$ cat src/rtl/sram_burst_ctrl.sv
// Asynchronous SRAM access controller: single and burst reads/writes behind a
// valid/ready command port, with programmable strobe width and bus turnaround.
module sram_burst_ctrl #(
  parameter int unsigned DATA_W     = 16,
  parameter int unsigned ADDR_W     = 23,
  parameter int unsigned LEN_W      = 4,
  parameter int unsigned ACCESS_CYC = 7,
  parameter int unsigned TURN_CYC   = 1
) (
  input  logic              i_clk,
  input  logic              i_rst,
  // command port
  input  logic              i_cmd_valid,
  output logic              o_cmd_ready,
  input  logic              i_cmd_write,
  input  logic [ADDR_W-1:0] i_cmd_addr,
  input  logic [LEN_W-1:0]  i_cmd_len,
  // data port
  input  logic [DATA_W-1:0] i_wr_data,
  output logic              o_wr_ready,
  output logic [DATA_W-1:0] o_rd_data,
  output logic              o_rd_valid,
  output logic              o_busy,
  // SRAM side
  output logic [ADDR_W-1:0] o_mem_addr,
  output logic [DATA_W-1:0] o_mem_dq_out,
  output logic              o_mem_dq_oe,
  input  logic [DATA_W-1:0] i_mem_dq_in,
  output logic              o_mem_ce_n,
  output logic              o_mem_we_n,
  output logic              o_mem_oe_n,
  output logic              o_mem_lb_n,
  output logic              o_mem_ub_n,
  output logic              o_mem_adv_n,
  output logic              o_mem_cre
);

  localparam int unsigned CNT_MAX = (ACCESS_CYC > TURN_CYC) ? ACCESS_CYC : TURN_CYC;
  localparam int unsigned CNT_W   = (CNT_MAX < 2) ? 1 : $clog2(CNT_MAX + 1);
  localparam logic [CNT_W-1:0] ACC_LOAD  = CNT_W'(ACCESS_CYC - 1);
  localparam logic [CNT_W-1:0] TURN_LOAD = CNT_W'((TURN_CYC > 0) ? TURN_CYC - 1 : 0);
  localparam bit HAS_TURN = (TURN_CYC != 0);

  typedef enum logic [2:0] {
    StIdle,
    StSetup,
    StAccess,
    StHold,
    StRecover
  } state_e;

  state_e              r_state, w_state_nxt;
  logic [ADDR_W-1:0]   r_addr, w_addr_nxt;
  logic [LEN_W-1:0]    r_beats, w_beats_nxt;
  logic [CNT_W-1:0]    r_cnt, w_cnt_nxt;
  logic                r_write, w_write_nxt;
  logic [DATA_W-1:0]   r_dq_out, w_dq_out_nxt;
  logic [DATA_W-1:0]   r_rd_data, w_rd_data_nxt;
  logic                r_rd_valid, w_rd_valid_nxt;

  always_ff @(posedge i_clk) begin
    if (i_rst) begin
      r_state    <= StIdle;
      r_addr     <= '0;
      r_beats    <= '0;
      r_cnt      <= '0;
      r_write    <= 1'b0;
      r_dq_out   <= '0;
      r_rd_data  <= '0;
      r_rd_valid <= 1'b0;
    end else begin
      r_state    <= w_state_nxt;
      r_addr     <= w_addr_nxt;
      r_beats    <= w_beats_nxt;
      r_cnt      <= w_cnt_nxt;
      r_write    <= w_write_nxt;
      r_dq_out   <= w_dq_out_nxt;
      r_rd_data  <= w_rd_data_nxt;
      r_rd_valid <= w_rd_valid_nxt;
    end
  end

  // Beat sequencing: read beats end in ACCESS, write beats end in HOLD.
  always_comb begin
    logic w_beat_done;
    w_state_nxt    = r_state;
    w_addr_nxt     = r_addr;
    w_beats_nxt    = r_beats;
    w_cnt_nxt      = r_cnt;
    w_write_nxt    = r_write;
    w_dq_out_nxt   = r_dq_out;
    w_rd_data_nxt  = r_rd_data;
    w_rd_valid_nxt = 1'b0;
    w_beat_done    = 1'b0;

    unique case (r_state)
      StIdle: begin
        if (i_cmd_valid) begin
          w_addr_nxt  = i_cmd_addr;
          w_write_nxt = i_cmd_write;
          w_beats_nxt = i_cmd_len;
          w_state_nxt = StSetup;
        end
      end
      StSetup: begin
        if (r_write) begin
          w_dq_out_nxt = i_wr_data;
        end
        w_cnt_nxt   = ACC_LOAD;
        w_state_nxt = StAccess;
      end
      StAccess: begin
        if (r_cnt == '0) begin
          if (r_write) begin
            w_state_nxt = StHold;
          end else begin
            w_rd_data_nxt  = i_mem_dq_in;
            w_rd_valid_nxt = 1'b1;
            w_beat_done    = 1'b1;
          end
        end else begin
          w_cnt_nxt = r_cnt - CNT_W'(1);
        end
      end
      StHold: begin
        w_beat_done = 1'b1;
      end
      StRecover: begin
        if (r_cnt == '0) begin
          w_state_nxt = StIdle;
        end else begin
          w_cnt_nxt = r_cnt - CNT_W'(1);
        end
      end
      default: begin
        w_state_nxt = StIdle;
      end
    endcase

    if (w_beat_done) begin
      if (r_beats != '0) begin
        w_beats_nxt = r_beats - LEN_W'(1);
        w_addr_nxt  = r_addr + ADDR_W'(1);
        w_state_nxt = StSetup;
      end else if (HAS_TURN) begin
        w_cnt_nxt   = TURN_LOAD;
        w_state_nxt = StRecover;
      end else begin
        w_state_nxt = StIdle;
      end
    end
  end

  // Strobes decode straight from the state register so a reset edge releases them at once.
  always_comb begin
    o_mem_ce_n  = 1'b1;
    o_mem_we_n  = 1'b1;
    o_mem_oe_n  = 1'b1;
    o_mem_dq_oe = 1'b0;
    o_wr_ready  = 1'b0;
    unique case (r_state)
      StSetup: begin
        o_mem_ce_n = 1'b0;
        o_mem_oe_n = r_write;
        o_wr_ready = r_write;
      end
      StAccess: begin
        o_mem_ce_n  = 1'b0;
        o_mem_we_n  = !r_write;
        o_mem_oe_n  = r_write;
        o_mem_dq_oe = r_write;
      end
      StHold: begin
        o_mem_ce_n  = 1'b0;
        o_mem_dq_oe = r_write;
      end
      default: begin
        o_mem_ce_n = 1'b1;
      end
    endcase
  end

  assign o_cmd_ready  = (r_state == StIdle) && !i_rst;
  assign o_busy       = (r_state != StIdle);
  assign o_rd_data    = r_rd_data;
  assign o_rd_valid   = r_rd_valid;
  assign o_mem_addr   = r_addr;
  assign o_mem_dq_out = r_dq_out;
  assign o_mem_lb_n   = o_mem_ce_n;
  assign o_mem_ub_n   = o_mem_ce_n;
  assign o_mem_adv_n  = 1'b0;
  assign o_mem_cre    = 1'b0;

endmodule

$ cat config.mk
export PLATFORM = asap7
export DESIGN_NAME = sram_burst_ctrl
export DESIGN_NICKNAME = d
export VERILOG_FILES = /design/src/rtl/sram_burst_ctrl.sv
export SDC_FILE = /design/constraint.sdc
export NUM_CORES = 1
export LEC_CHECK = 0
export BUFFER_PORTS_ARGS = -buffer_cell BUFx2_ASAP7_75t_R
export CORE_MARGIN = 1.5
export CORE_UTILIZATION = 50
export CORNER = TC
export DETAILED_ROUTE_END_ITERATION = 10
export GPL_TIMING_DRIVEN = 0
export PLACE_DENSITY = 0.79
export SLEW_MARGIN = 25
export SYNTH_ARGS = -nofsm -noshare
export SYNTH_HDL_FRONTEND = slang
export SYNTH_SLANG_ARGS = --single-unit
$ cat constraint.sdc
# times in ps, capacitances in fF
create_clock -name i_clk -period 319 [get_ports i_clk]
set_input_delay 0 -clock i_clk [delete_from_list [all_inputs] [get_ports i_clk]]
set_output_delay 0 -clock i_clk [all_outputs]
set_load 0.5 [all_outputs]
### Word level (Yosys, flattened, before mapping)

Index checks and enable logic that the tools add are counted.

* multiplexer cells: 27
* bitwise logic cells: 2
* equal/unequal tests: 9
* reductions and logical operators: 16
* add/subtract/negate cells: 3

Operators with widths (number)
* $mux W23: 4
* $mux W3: 9
* $add A23 B1 Y23 const B: 1
* $mux W4: 4
* $pmux W3 S5: 1
* $ne A3 B3 Y1 const B: 4
* $reduce_or A2 Y1: 4
* $mux W1: 7
* $eq A3 B2 Y1 const B: 2
* $logic_not A3 Y1: 2
* $pmux W3 S2: 1
* $reduce_and A5 Y1: 1
* $reduce_and A2 Y1: 2
* $reduce_bool A4 Y1: 1
* $sub A4 B1 Y4 const B: 1
* $eq A3 B1 Y1 const B: 1
* $eq A3 B3 Y1 const B: 1
* $reduce_and A3 Y1: 1
* $reduce_bool A3 Y1: 1
* $reduce_or A3 Y1: 1
* $sub A3 B1 Y3 const B: 1
* $logic_not A1 Y1: 2
* $ne A2 B2 Y1 const B: 1
* $not A1 Y1: 2
* 2 further kinds: 2

* bits of input ports: 63
* output and inout bits: 67
* register bits after elaboration: 67
* word-level logic and storage cells: 65

### Longest topological paths before layout

Gate-level depths: netlist (run 1).

* word-level depth: 5
* mapped depth: 8
* mapped depth without buffers: 5

### Worst setup path after synthesis (run 1)

OpenSTA, ideal clock, no wires.

* path kind: register to register
* start: reg r_addr[1], in the netlist o_mem_addr[1]
* end: reg r_addr[21], in the netlist o_mem_addr[21]
* library setup time: 17.1 ps
* path buffers: 1
* slack: 29.9 ps
* data required time: 301.9 ps
* data arrival time: 272.0 ps
* stages on the path, launching flop included: 7
* period minus slack after synthesis: 289.1 ps
* cell sequence: DFFHQNx1 -> OR5x1 -> BUFx3 -> OR4x2 -> OR4x1 -> NAND2x1 -> AO21x2

* cells in the longest elaborated chain, start to end: 3

RTL lines
* start: declaration: line 53 `logic [ADDR_W-1:0] r_addr, w_addr_nxt;`
* start signal: assignment: line 73 `r_addr <= w_addr_nxt;`
* $add A23 B1 Y23: line 143 `w_addr_nxt = r_addr + ADDR_W'(1);`
* $mux W23: line 141 `if (r_beats != '0) begin`
* $mux W23: line 140 `if (w_beat_done) begin`

No other way between the ends.
A chain may end at the register's enable or synchronous reset.

### Worst setup path after layout (run 1)

Same ends and word-level chain as after synthesis.

==> results.toml, run 1 <==
[synthesis]
syn_area_sq_um = 51.60
ys_warn_count = 1
yosysUniqueCellTypes = 32
synth-seq-cells = 67
syn_avg_cell_area_sq_um = 0.1203
seq_area_frac_synth = 0.3786
synthCells = 429

[place]
dpl.cell_count = 630
hpwlAfterDp_um = 1009
portBuffers = 126
gp_routability_congestion = 0.5353

[critical_path]
r2r-start = "o_mem_addr[1]"
r2r_setup_slack_ps = 9
cp-end-kind = "flip-flop"
critPathKind = "flip-flop to flip-flop"
cp.arrival_ps = 361
critPathLaunchType = "flip-flop"
crit_required_ps = 370
worstPathMaxFanout = 8
crit_path_start = "o_mem_addr[1]"

[grt]
grt_overflow = 0
first_global_vias = 4920
grt_pass1_wl_um = 2286
grt_max_degree = 11
track_usage = 0.09841

[final_layout]
nFillCells = 544
n_antenna_cell = 0
fin_util = 0.7397
final_cells = 785
syn_to_final_growth_pct = 44.62
final_common_cell = "BUFx2"
layout.nets = 771
mostFrequentLayoutCells = "BUFx2, INVx1, DFFHQNx1, OA211x2, AO21x1"
drive_gt1_frac = 0.5977

[clock_tree]
post-cts-setup-buffer-count = 0
clk_latency_ps = 63
root_buffer = "BUFx2"
cts_tree = "built"
path_clk_slew_ps = 32
clk_path_buf_depth = 2
cts_max_level = 3
cts_sinks = 67
cts_buffers = 9

[floorplanning]
die_area_sq_um = 173.1
die_h_um = 13.16
io_pins = 130
dieWidth_um = 13.16
core_sq_um = 100.9
rows = 37
start_util = 0.5115

[pwr]
leakage_nw = 71.62
max-vdd-ir-drop_mv = 5.989
power_density_nw_per_um2 = 13780
p_total_mw = 1.028

[routing]
wl_m4_um = 171
wl_m2_um = 514
drc = 0
wirelength_um = 1479
first_pass_iters = 4
drt_iter0_drc = 71
routed_via_density = 6.731
dr_wl_m3_um = 710
routedWlPerCell_um = 1.884
vias = 5284
drtAntennaViolNets = 0

[timing]
fin_crit_sh = 0.9725
rsz0062_at_grt = "no"
fin_crit_ps = 310.2
finClkSkew_ps = 5.385
worstMarginPinSlew_ps = 85.00
setup_viol = 0
maxSlewViolCount = 0
fmax_mhz = 3223
finalHoldViolations = 0
slew-limit-headroom = 0.7344
setup-tns-final_ps = 0

[hold_path]
hold_path_class = "input port to flip-flop"
min_from = "i_cmd_addr[0]"

[job]
drv_cap = 0

[outcome]
status = "finished clean"
==> synthesized netlist by cell type, drive strengths merged <==
library cell | count | area, sq um
AND2 | 15 | 1.312
AND3 | 17 | 1.487
AND4 | 3 | 0.3062
AO21 | 33 | 2.901
AO22 | 3 | 0.3937
AO221 | 1 | 0.1458
AO32 | 17 | 1.983
AOI21 | 6 | 0.6998
AOI211 | 3 | 0.5249
AOI22 | 1 | 0.1458
BUF | 32 | 2.566
DFFHQN | 67 | 19.54
INV | 72 | 3.149
NAND2 | 14 | 1.283
NAND3 | 2 | 0.3208
NOR2 | 18 | 1.575
NOR3 | 1 | 0.1604
OA21 | 22 | 2.245
OA211 | 49 | 5.715
OAI21 | 3 | 0.3499
OR2 | 19 | 1.662
OR3 | 12 | 1.050
OR4 | 11 | 1.137
OR5 | 5 | 0.5832
TIELO | 1 | 0.04374
XNOR2 | 1 | 0.1604
XOR2 | 1 | 0.1604
==> metal layers <==
layer,global-route usage,part of all wire
M7,0,0
M5,0.04165,0.055
M4,0.02859,0.12
M6,0,0
M3,0.1974,0.48
M2,0.2113,0.35
==> path summary, 6_finish.rpt <==
kind / to / cells after the start
hold reg to reg: o_mem_addr[18] / 2
hold / removal: o_mem_addr[0] / 5
setup / recovery: o_mem_addr[21] / 6
setup reg to reg: o_mem_addr[21] / 6
==> state kept, by name (all words and copies together), names as in the netlist <==
signal / cells
o_mem_addr: 23
o_rd_valid: 1
o_mem_dq_out: 16
o_rd_data: 16
r_state: 3
r_beats: 4
r_cnt: 3
r_write: 1
==> power breakdown <==
part	total, mW	switching (mW)	internal [mW]
Sequential	0.380	0.0410	0.339
Clock	0.151	0.0868	0.0643
Combinational	0.497	0.235	0.263
Total	1.03	0.362	0.666
==> through the flow <==
step / hold slack [ps] / setup slack, ps / area, sq um
finish: 4.673 / 8.758 / 74.62
global route: -0.3738 / 2.970 / 74.62
CTS: 0.2608 / 9.692 / 73.44
detailed placement: 30.69 / 15.99 / 62.99
global placement: 29.19 / 15.00 / 62.99
floorplan: 11.26 / 29.95 / 51.64
==> cells by family (layout without fill, tap and decap cells) <==
kind of cell / count (synthesis) / after routing / share of synthesized area
compound gates: 138 / 138 / 0.2927
simple gates: 117 / 117 / 0.2108
buf+inv: 104 / 385 / 0.1108
flops: 67 / 67 / 0.3786
xor+xnor: 2 / 2 / 0.006216
other cells: 1 / 2 / 0.0008477
==> critical path, cell delays in order (launching register included) <==
cell	delay, ps
DFFHQNx1	79
OR5x1	50
BUFx3	27
OR4x2	55
OR4x1	50
NAND2x1	14
AO21x2	23
==> layout make-up <==
cell class	instances	area (sq um)	area share
Buffer	32	2.566	0.03439
Clock buffer	13	1.254	0.01680
Clock inverter	1	0.07290	0.0009769
Inverter	72	3.164	0.04240
Multi-Input combinational cell	257	26.32	0.3527
Sequential cell	67	19.54	0.2618
Tap cell	74	2.158	0.02892
Tie cell	2	0.08748	0.001172
Timing Repair Buffer	267	19.46	0.2608
==> what timing repair did <==
item                                    in CTS  in global routing
hold buffers                               125                 16
endpoints found under the hold margin       63                 16
endpoints found under the setup margin       1                  1
pin swaps                                    0                  0
resized for setup                            1                  1
(Power assumes the default switching activity.)
==> run 2: changes to the inputs <==
--- a/config.mk
+++ b/config.mk
@@ -5,13 +5,14 @@
 export SDC_FILE = /design/constraint.sdc
 export NUM_CORES = 1
 export LEC_CHECK = 0
+export ABC_AREA = 1
 export BUFFER_PORTS_ARGS = -buffer_cell BUFx2_ASAP7_75t_R
 export CORE_MARGIN = 1.5
 export CORE_UTILIZATION = 50
 export CORNER = TC
 export DETAILED_ROUTE_END_ITERATION = 10
 export GPL_TIMING_DRIVEN = 0
-export PLACE_DENSITY = 0.79
+export PLACE_DENSITY = 0.78
 export SLEW_MARGIN = 25
 export SYNTH_ARGS = -nofsm -noshare
 export SYNTH_HDL_FRONTEND = slang
==> run 2 against run 1 <==
Critical path depth up 4. Global-route usage shrank 0.21 points. Sequential power grew 12%. Synthesized area increased by 12%. Combinational power increased by 35%. Sequential share of layout area fell by 2.8 points. Power rose by 23%. Fmax about the same. First-iteration DRC count is the same. Via count did not move. Non-clock buffer count increased by 27. Largest cell class unchanged. Largest power group unchanged.
==> results.toml, run 2 <==
[outcome]
status = "finished clean"

[timing]
fin_crit_sh = 0.9720
finalHoldViolations = 0
slew-limit-headroom = 0.7831
fin_crit_ps = 310.1
setup-tns-final_ps = 0
worstMarginPinSlew_ps = 69.41
rsz0062_at_grt = "yes"
maxSlewViolCount = 0
finClkSkew_ps = 3.477
postLayoutSetupSlackWorst_ps = 8.932
fmax_mhz = 3225
setup_viol = 0

[routing]
dr_wl_m3_um = 740
wirelength_um = 1505
drt_iter0_drc = 71
vias = 5284
routed_via_density = 5.998
first_pass_iters = 3
wl_m2_um = 551
wl_m4_um = 136
drc = 0
routedWlPerCell_um = 1.708
drtAntennaViolNets = 0

[place]
dp_slack_ps = 23.35
portBuffers = 125
hpwlAfterDp_um = 1032
dpl.cell_count = 689
gp_routability_congestion = 0.5303

[final_layout]
mostFrequentLayoutCells = "BUFx2, INVx1, OA21x2, DFFHQNx1, NAND2x1"
layout.nets = 861
syn_to_final_growth_pct = 44.97
final_common_cell = "BUFx2"
nFillCells = 574
n_antenna_cell = 0
final_cells = 881
drive_gt1_frac = 0.5666
largest_reg_flops = 23
fin_util = 0.7418

[synthesis]
yosysUniqueCellTypes = 27
syn_area_sq_um = 57.61
synthTopCellsByArea = "DFFHQNx1, OA21x2, AOI21x1"
syn_avg_cell_area_sq_um = 0.1188
synthCells = 485
ys_warn_count = 1
synth-seq-cells = 67
synth_flop_cell = "DFFHQNx1"
async_flop_share = 0
synth_top_cell_by_area = "DFFHQNx1"
ys_top_cells_by_count = "INVx1, OA21x2, DFFHQNx1, NAND2x1, AOI21x1"
seq_area_frac_synth = 0.3392
synth_most_common_cell = "INVx1"
synth_top_area_frac = 0.3392

[grt]
track_usage = 0.09635
grt_max_degree = 13
first_global_vias = 5049
grt_pass1_wl_um = 2425
grt_overflow = 0

[pwr]
clkPwrFrac = 0.133
p_switching_uw = 481.6
cellInternalPower_uw = 783.6
p_sw_frac = 0.3806
leakage_nw = 80.90
max-vdd-ir-drop_mv = 8.475
combPwrFrac = 0.532
power_density_nw_per_um2 = 15150
pwr-share-seq = 0.335
p_total_mw = 1.265

[clock_tree]
cts_buffers = 9
path_clk_slew_ps = 23
clk_latency_ps = 62
cts_resized = 0
cts_max_level = 3
root_buffer = "BUFx4"
clk_path_buf_depth = 2
cts_tree = "built"
cts_sinks = 67

[critical_path]
cp-end-kind = "flip-flop"
critPathKind = "flip-flop to flip-flop"
r2r-start = "r_state[1]"
crit_required_ps = 373
worstPathMaxFanout = 10
r2r_end = "o_mem_addr[16]"
reg2reg_depth = 10
r2r_setup_slack_ps = 9
critPathLaunchType = "flip-flop"
cp.arrival_ps = 364

[hold_path]
hold_path_class = "input port to flip-flop"
min_from = "i_cmd_valid"
whs_path_depth = 5
min_to = "o_mem_addr[17]"

[floorplanning]
io_pins = 130
core_sq_um = 112.6
start_util = 0.5117
dieWidth_um = 13.73
die_area_sq_um = 188.6
die_h_um = 13.73
rows = 39

[job]
drv_cap = 0
==> run 2: cell count changes after synthesis, sizes merged, moves of 15 or more <==
cell | before | now
AO21 | 33 | 7
NAND2 | 14 | 58
AOI21 | 6 | 44
OA211 | 49 | 0
OR2 | 19 | 1
AO32 | 17 | 0
NOR2 | 18 | 43
OA21 | 22 | 72
XOR2 | 1 | 16
==> run 2: cells by family after synthesis <==
family / Yosys count / synth area share
AND/OR/NAND/NOR: 149 / 0.2387
AO/OA/AOI/OAI: 145 / 0.2751
buffers and inverters: 107 / 0.1017
flip-flops: 67 / 0.3392
XOR/XNOR: 16 / 0.04455
other: 1 / 0.0007593
==> run 2: worst max-delay path by stage <==
stage / from / end / slack (ps) / depth (start not counted)
detailed placement: r_state[1] / o_mem_addr[8] / 23 / 8
global route: r_state[1] / o_mem_addr[2] / -0.5 / 10
CTS: r_state[1] / o_mem_addr[14] / 7 / 9
global placement: r_state[1] / o_mem_addr[8] / 23 / 8
finish: r_state[1] / o_mem_addr[16] / 9 / 10
floorplan: r_state[1] / o_mem_addr[8] / 50 / 8
==> run 2: routing by layer <==
metal	global-route usage	vias to the layer above	share of wire
M7	0	-	0
M1	-	2155	-
M6	0	0	0
M2	0.2051	2767	0.37
M5	0.03726	0	0.051
M3	0.1962	293	0.49
M4	0.03072	69	0.090
==> run 2: power by group through the flow <==
stage	logic [mW]	clock network, mW	registers, mW
detailed placement	0.586	0	0.435
global route	0.708	0.177	0.429
finish	0.673	0.168	0.424
floorplan	0.450	0	0.430
CTS	0.653	0.169	0.424
global placement	0.580	0	0.434
==> run 2: repair_timing <==
item	in CTS	in global routing
setup endpoints to repair	0	11
hold buffers	143	29
hold endpoints to repair	62	15
setup buffers	0	4
==> run 2: through the flow <==
| step | hold WS (ps) | cell area [sq um] |
|---|---|---|
| CTS | -39.60 | 81.05 |
| detailed placement | 25.37 | 69.04 |
| global placement | 24.66 | 69.04 |
| global route | 1.733 | 83.51 |
| floorplan | 8.644 | 57.65 |
| finish | 3.801 | 83.51 |
==> run 2: final cells by class <==
type | count | area (sq um) | area share
multi-input cells | 310 | 32.16 | 0.3851
inverters | 82 | 3.660 | 0.04382
flip-flops and latches | 67 | 19.54 | 0.2339
repair buffers | 301 | 22.00 | 0.2634
tie cells | 2 | 0.08748 | 0.001047
clock buffers | 10 | 1.123 | 0.01344
clock inverters | 6 | 0.4666 | 0.005587
plain buffers | 25 | 2.202 | 0.02636
well taps | 78 | 2.274 | 0.02723
==> run 2: worst max-delay path, stage by stage (launching register included) <==
cell      delay [ps]
DFFHQNx1          72
INVx3             16
AND3x1            28
BUFx6f            21
AOI21x1           21
NOR2x1            28
BUFx3             41
AOI21x1           16
BUFx2             22
AOI21x1           11
BUFx2             20
==> run 3: changes to the inputs <==
--- a/config.mk
+++ b/config.mk
@@ -7,12 +7,14 @@
 export LEC_CHECK = 0
 export ABC_AREA = 1
 export BUFFER_PORTS_ARGS = -buffer_cell BUFx2_ASAP7_75t_R
+export CAP_MARGIN = 30
 export CORE_MARGIN = 1.5
 export CORE_UTILIZATION = 50
 export CORNER = TC
 export DETAILED_ROUTE_END_ITERATION = 10
 export GPL_TIMING_DRIVEN = 0
 export PLACE_DENSITY = 0.78
+export SETUP_SLACK_MARGIN = 40.0
 export SLEW_MARGIN = 25
 export SYNTH_ARGS = -nofsm -noshare
 export SYNTH_HDL_FRONTEND = slang
==> run 3 against run 2 <==
Combinational power increased by 3.1%. Fmax increased by 13%. Critical path depth decreased by 2. Global-route usage about the same. Clock skew about the same. Critical endpoint is now o_mem_addr[4].
==> results.toml, run 3 (synthesis results as in run 2) <==
[final_layout]
fin_util = 0.7545
multiInputGateArea_sq_um = 32.22
regArea_sq_um = 19.54
final_common_cell = "BUFx2"
largest_reg_flops = 23
drive_gt1_frac = 0.5767
layout.nets = 873
n_antenna_cell = 0
nFillCells = 538
mostFrequentLayoutCells = "BUFx2, INVx1, OA21x2, DFFHQNx1, NAND2x1"
syn_to_final_growth_pct = 47.46

[place]
hpwlAfterDp_um = 1032
portBuffers = 125
gp_routability_congestion = 0.5303

[clock_tree]
root_buffer = "BUFx4"
clk_path_buf_depth = 2
cts_buffers = 9
cts_sinks = 67
cts_max_level = 3
cts_tree = "built"
path_clk_slew_ps = 23
clk_latency_ps = 62

[routing]
dr_wl_m3_um = 777
wl_m2_um = 581
wl_m4_um = 125
vias = 5330
routedWlPerCell_um = 1.739
routed_via_density = 5.969
wirelength_um = 1553
drtAntennaViolNets = 0
drc = 0
first_pass_iters = 3
drt_iter0_drc = 70

[pwr]
leakage_nw = 82.37
max-vdd-ir-drop_mv = 7.880
p_total_mw = 1.283
power_density_nw_per_um2 = 15110

[grt]
track_usage = 0.09593
first_global_vias = 5114
grt_overflow = 0
grt_pass1_wl_um = 2406
grt_max_degree = 13

[outcome]
status = "finished clean"

[timing]
fin_crit_sh = 0.8583
fin_crit_ps = 273.8
rsz0062_at_grt = "yes"
setup_viol = 0
finalHoldViolations = 0
fin_hold_ws_ps = 4.445
setup-tns-final_ps = 0
worstMarginPinSlew_ps = 68.56
finClkSkew_ps = 3.447
fmax_mhz = 3653
slew-limit-headroom = 0.7857
maxSlewViolCount = 0

[critical_path]
cp-end-kind = "flip-flop"
cp.arrival_ps = 322
critPathLaunchType = "flip-flop"
critPathKind = "flip-flop to flip-flop"
slowest_stage = "DFFHQNx1"
max_stage_delay_ps = 65
crit_required_ps = 368
worstPathCellList = "BUFx3 -> AND3x1 -> BUFx3 -> NAND2x2 -> INVx3 -> BUFx4f -> AOI21x1 -> AOI21x1"
worstPathMaxFanout = 10

[job]
drv_cap = 0

[floorplanning]
die_h_um = 13.73
io_pins = 130
die_area_sq_um = 188.6
rows = 39
dieWidth_um = 13.73
core_sq_um = 112.6
start_util = 0.5117

[hold_path]
hold_path_class = "input port to flip-flop"
run 3: worst paths after layout:
path	start	end	slack [ps]	depth (start not counted)
setup / recovery	r_state[1]	o_mem_addr[4]	45	8
hold / removal	i_cmd_addr[14]	o_mem_addr[14]	4	7
setup reg to reg	r_state[1]	o_mem_addr[4]	45	8
hold reg to reg	r_cnt[2]	r_cnt[1]	73	2
run 3: layout make-up:
cell class	instances	area share
buffer	25	0.02815
clock buffer	10	0.01322
clock inverter	6	0.005493
inverter	82	0.04377
multi-input combinational	310	0.3793
sequential	67	0.2300
tap	78	0.02678
tie	2	0.001030
timing repair buffer	313	0.2722
run 3: worst max-delay path: cells and delay by family, from the launching register on:
kind                   cells  cell delay, ps
buffers and inverters      4             114
flip-flops                 1              65
AND/OR/NAND/NOR            2              46
AO/OA/AOI/OAI              2              28
run 3: where the power goes:
group,switching (mW),internal (mW)
clock network,0.0955,0.0720
registers,0.0502,0.372
logic,0.342,0.352
run 3: through the flow:
| step | setup slack [ps] | area (sq um) | std cells |
|---|---|---|---|
| floorplan | 49.95 | 57.65 | 486 |
| finish | 45.22 | 84.94 | 893 |
| detailed placement | 23.35 | 69.04 | 689 |
| CTS | 40.15 | 81.74 | 855 |
| global placement | 23.18 | 69.04 | 689 |
| global route | 34.77 | 84.94 | 893 |
run 3: per-layer routing:
layer,GRT usage,part of all wire,up-vias
M3,0.1985,0.50,286
M7,0,0,-
M1,-,-,2179
M6,0,0,0
M4,0.02927,0.080,69
M5,0.03514,0.044,0
M2,0.2033,0.37,2796
run 3: timing repair:
item                                    in CTS  in global routing
cloned                                       0                  1
resized for setup                            3                 11
endpoints found under the setup margin      26                 47
hold buffers                               143                 24
pin swaps                                    2                  6
endpoints found under the hold margin       62                 24
setup buffers                                7                 13
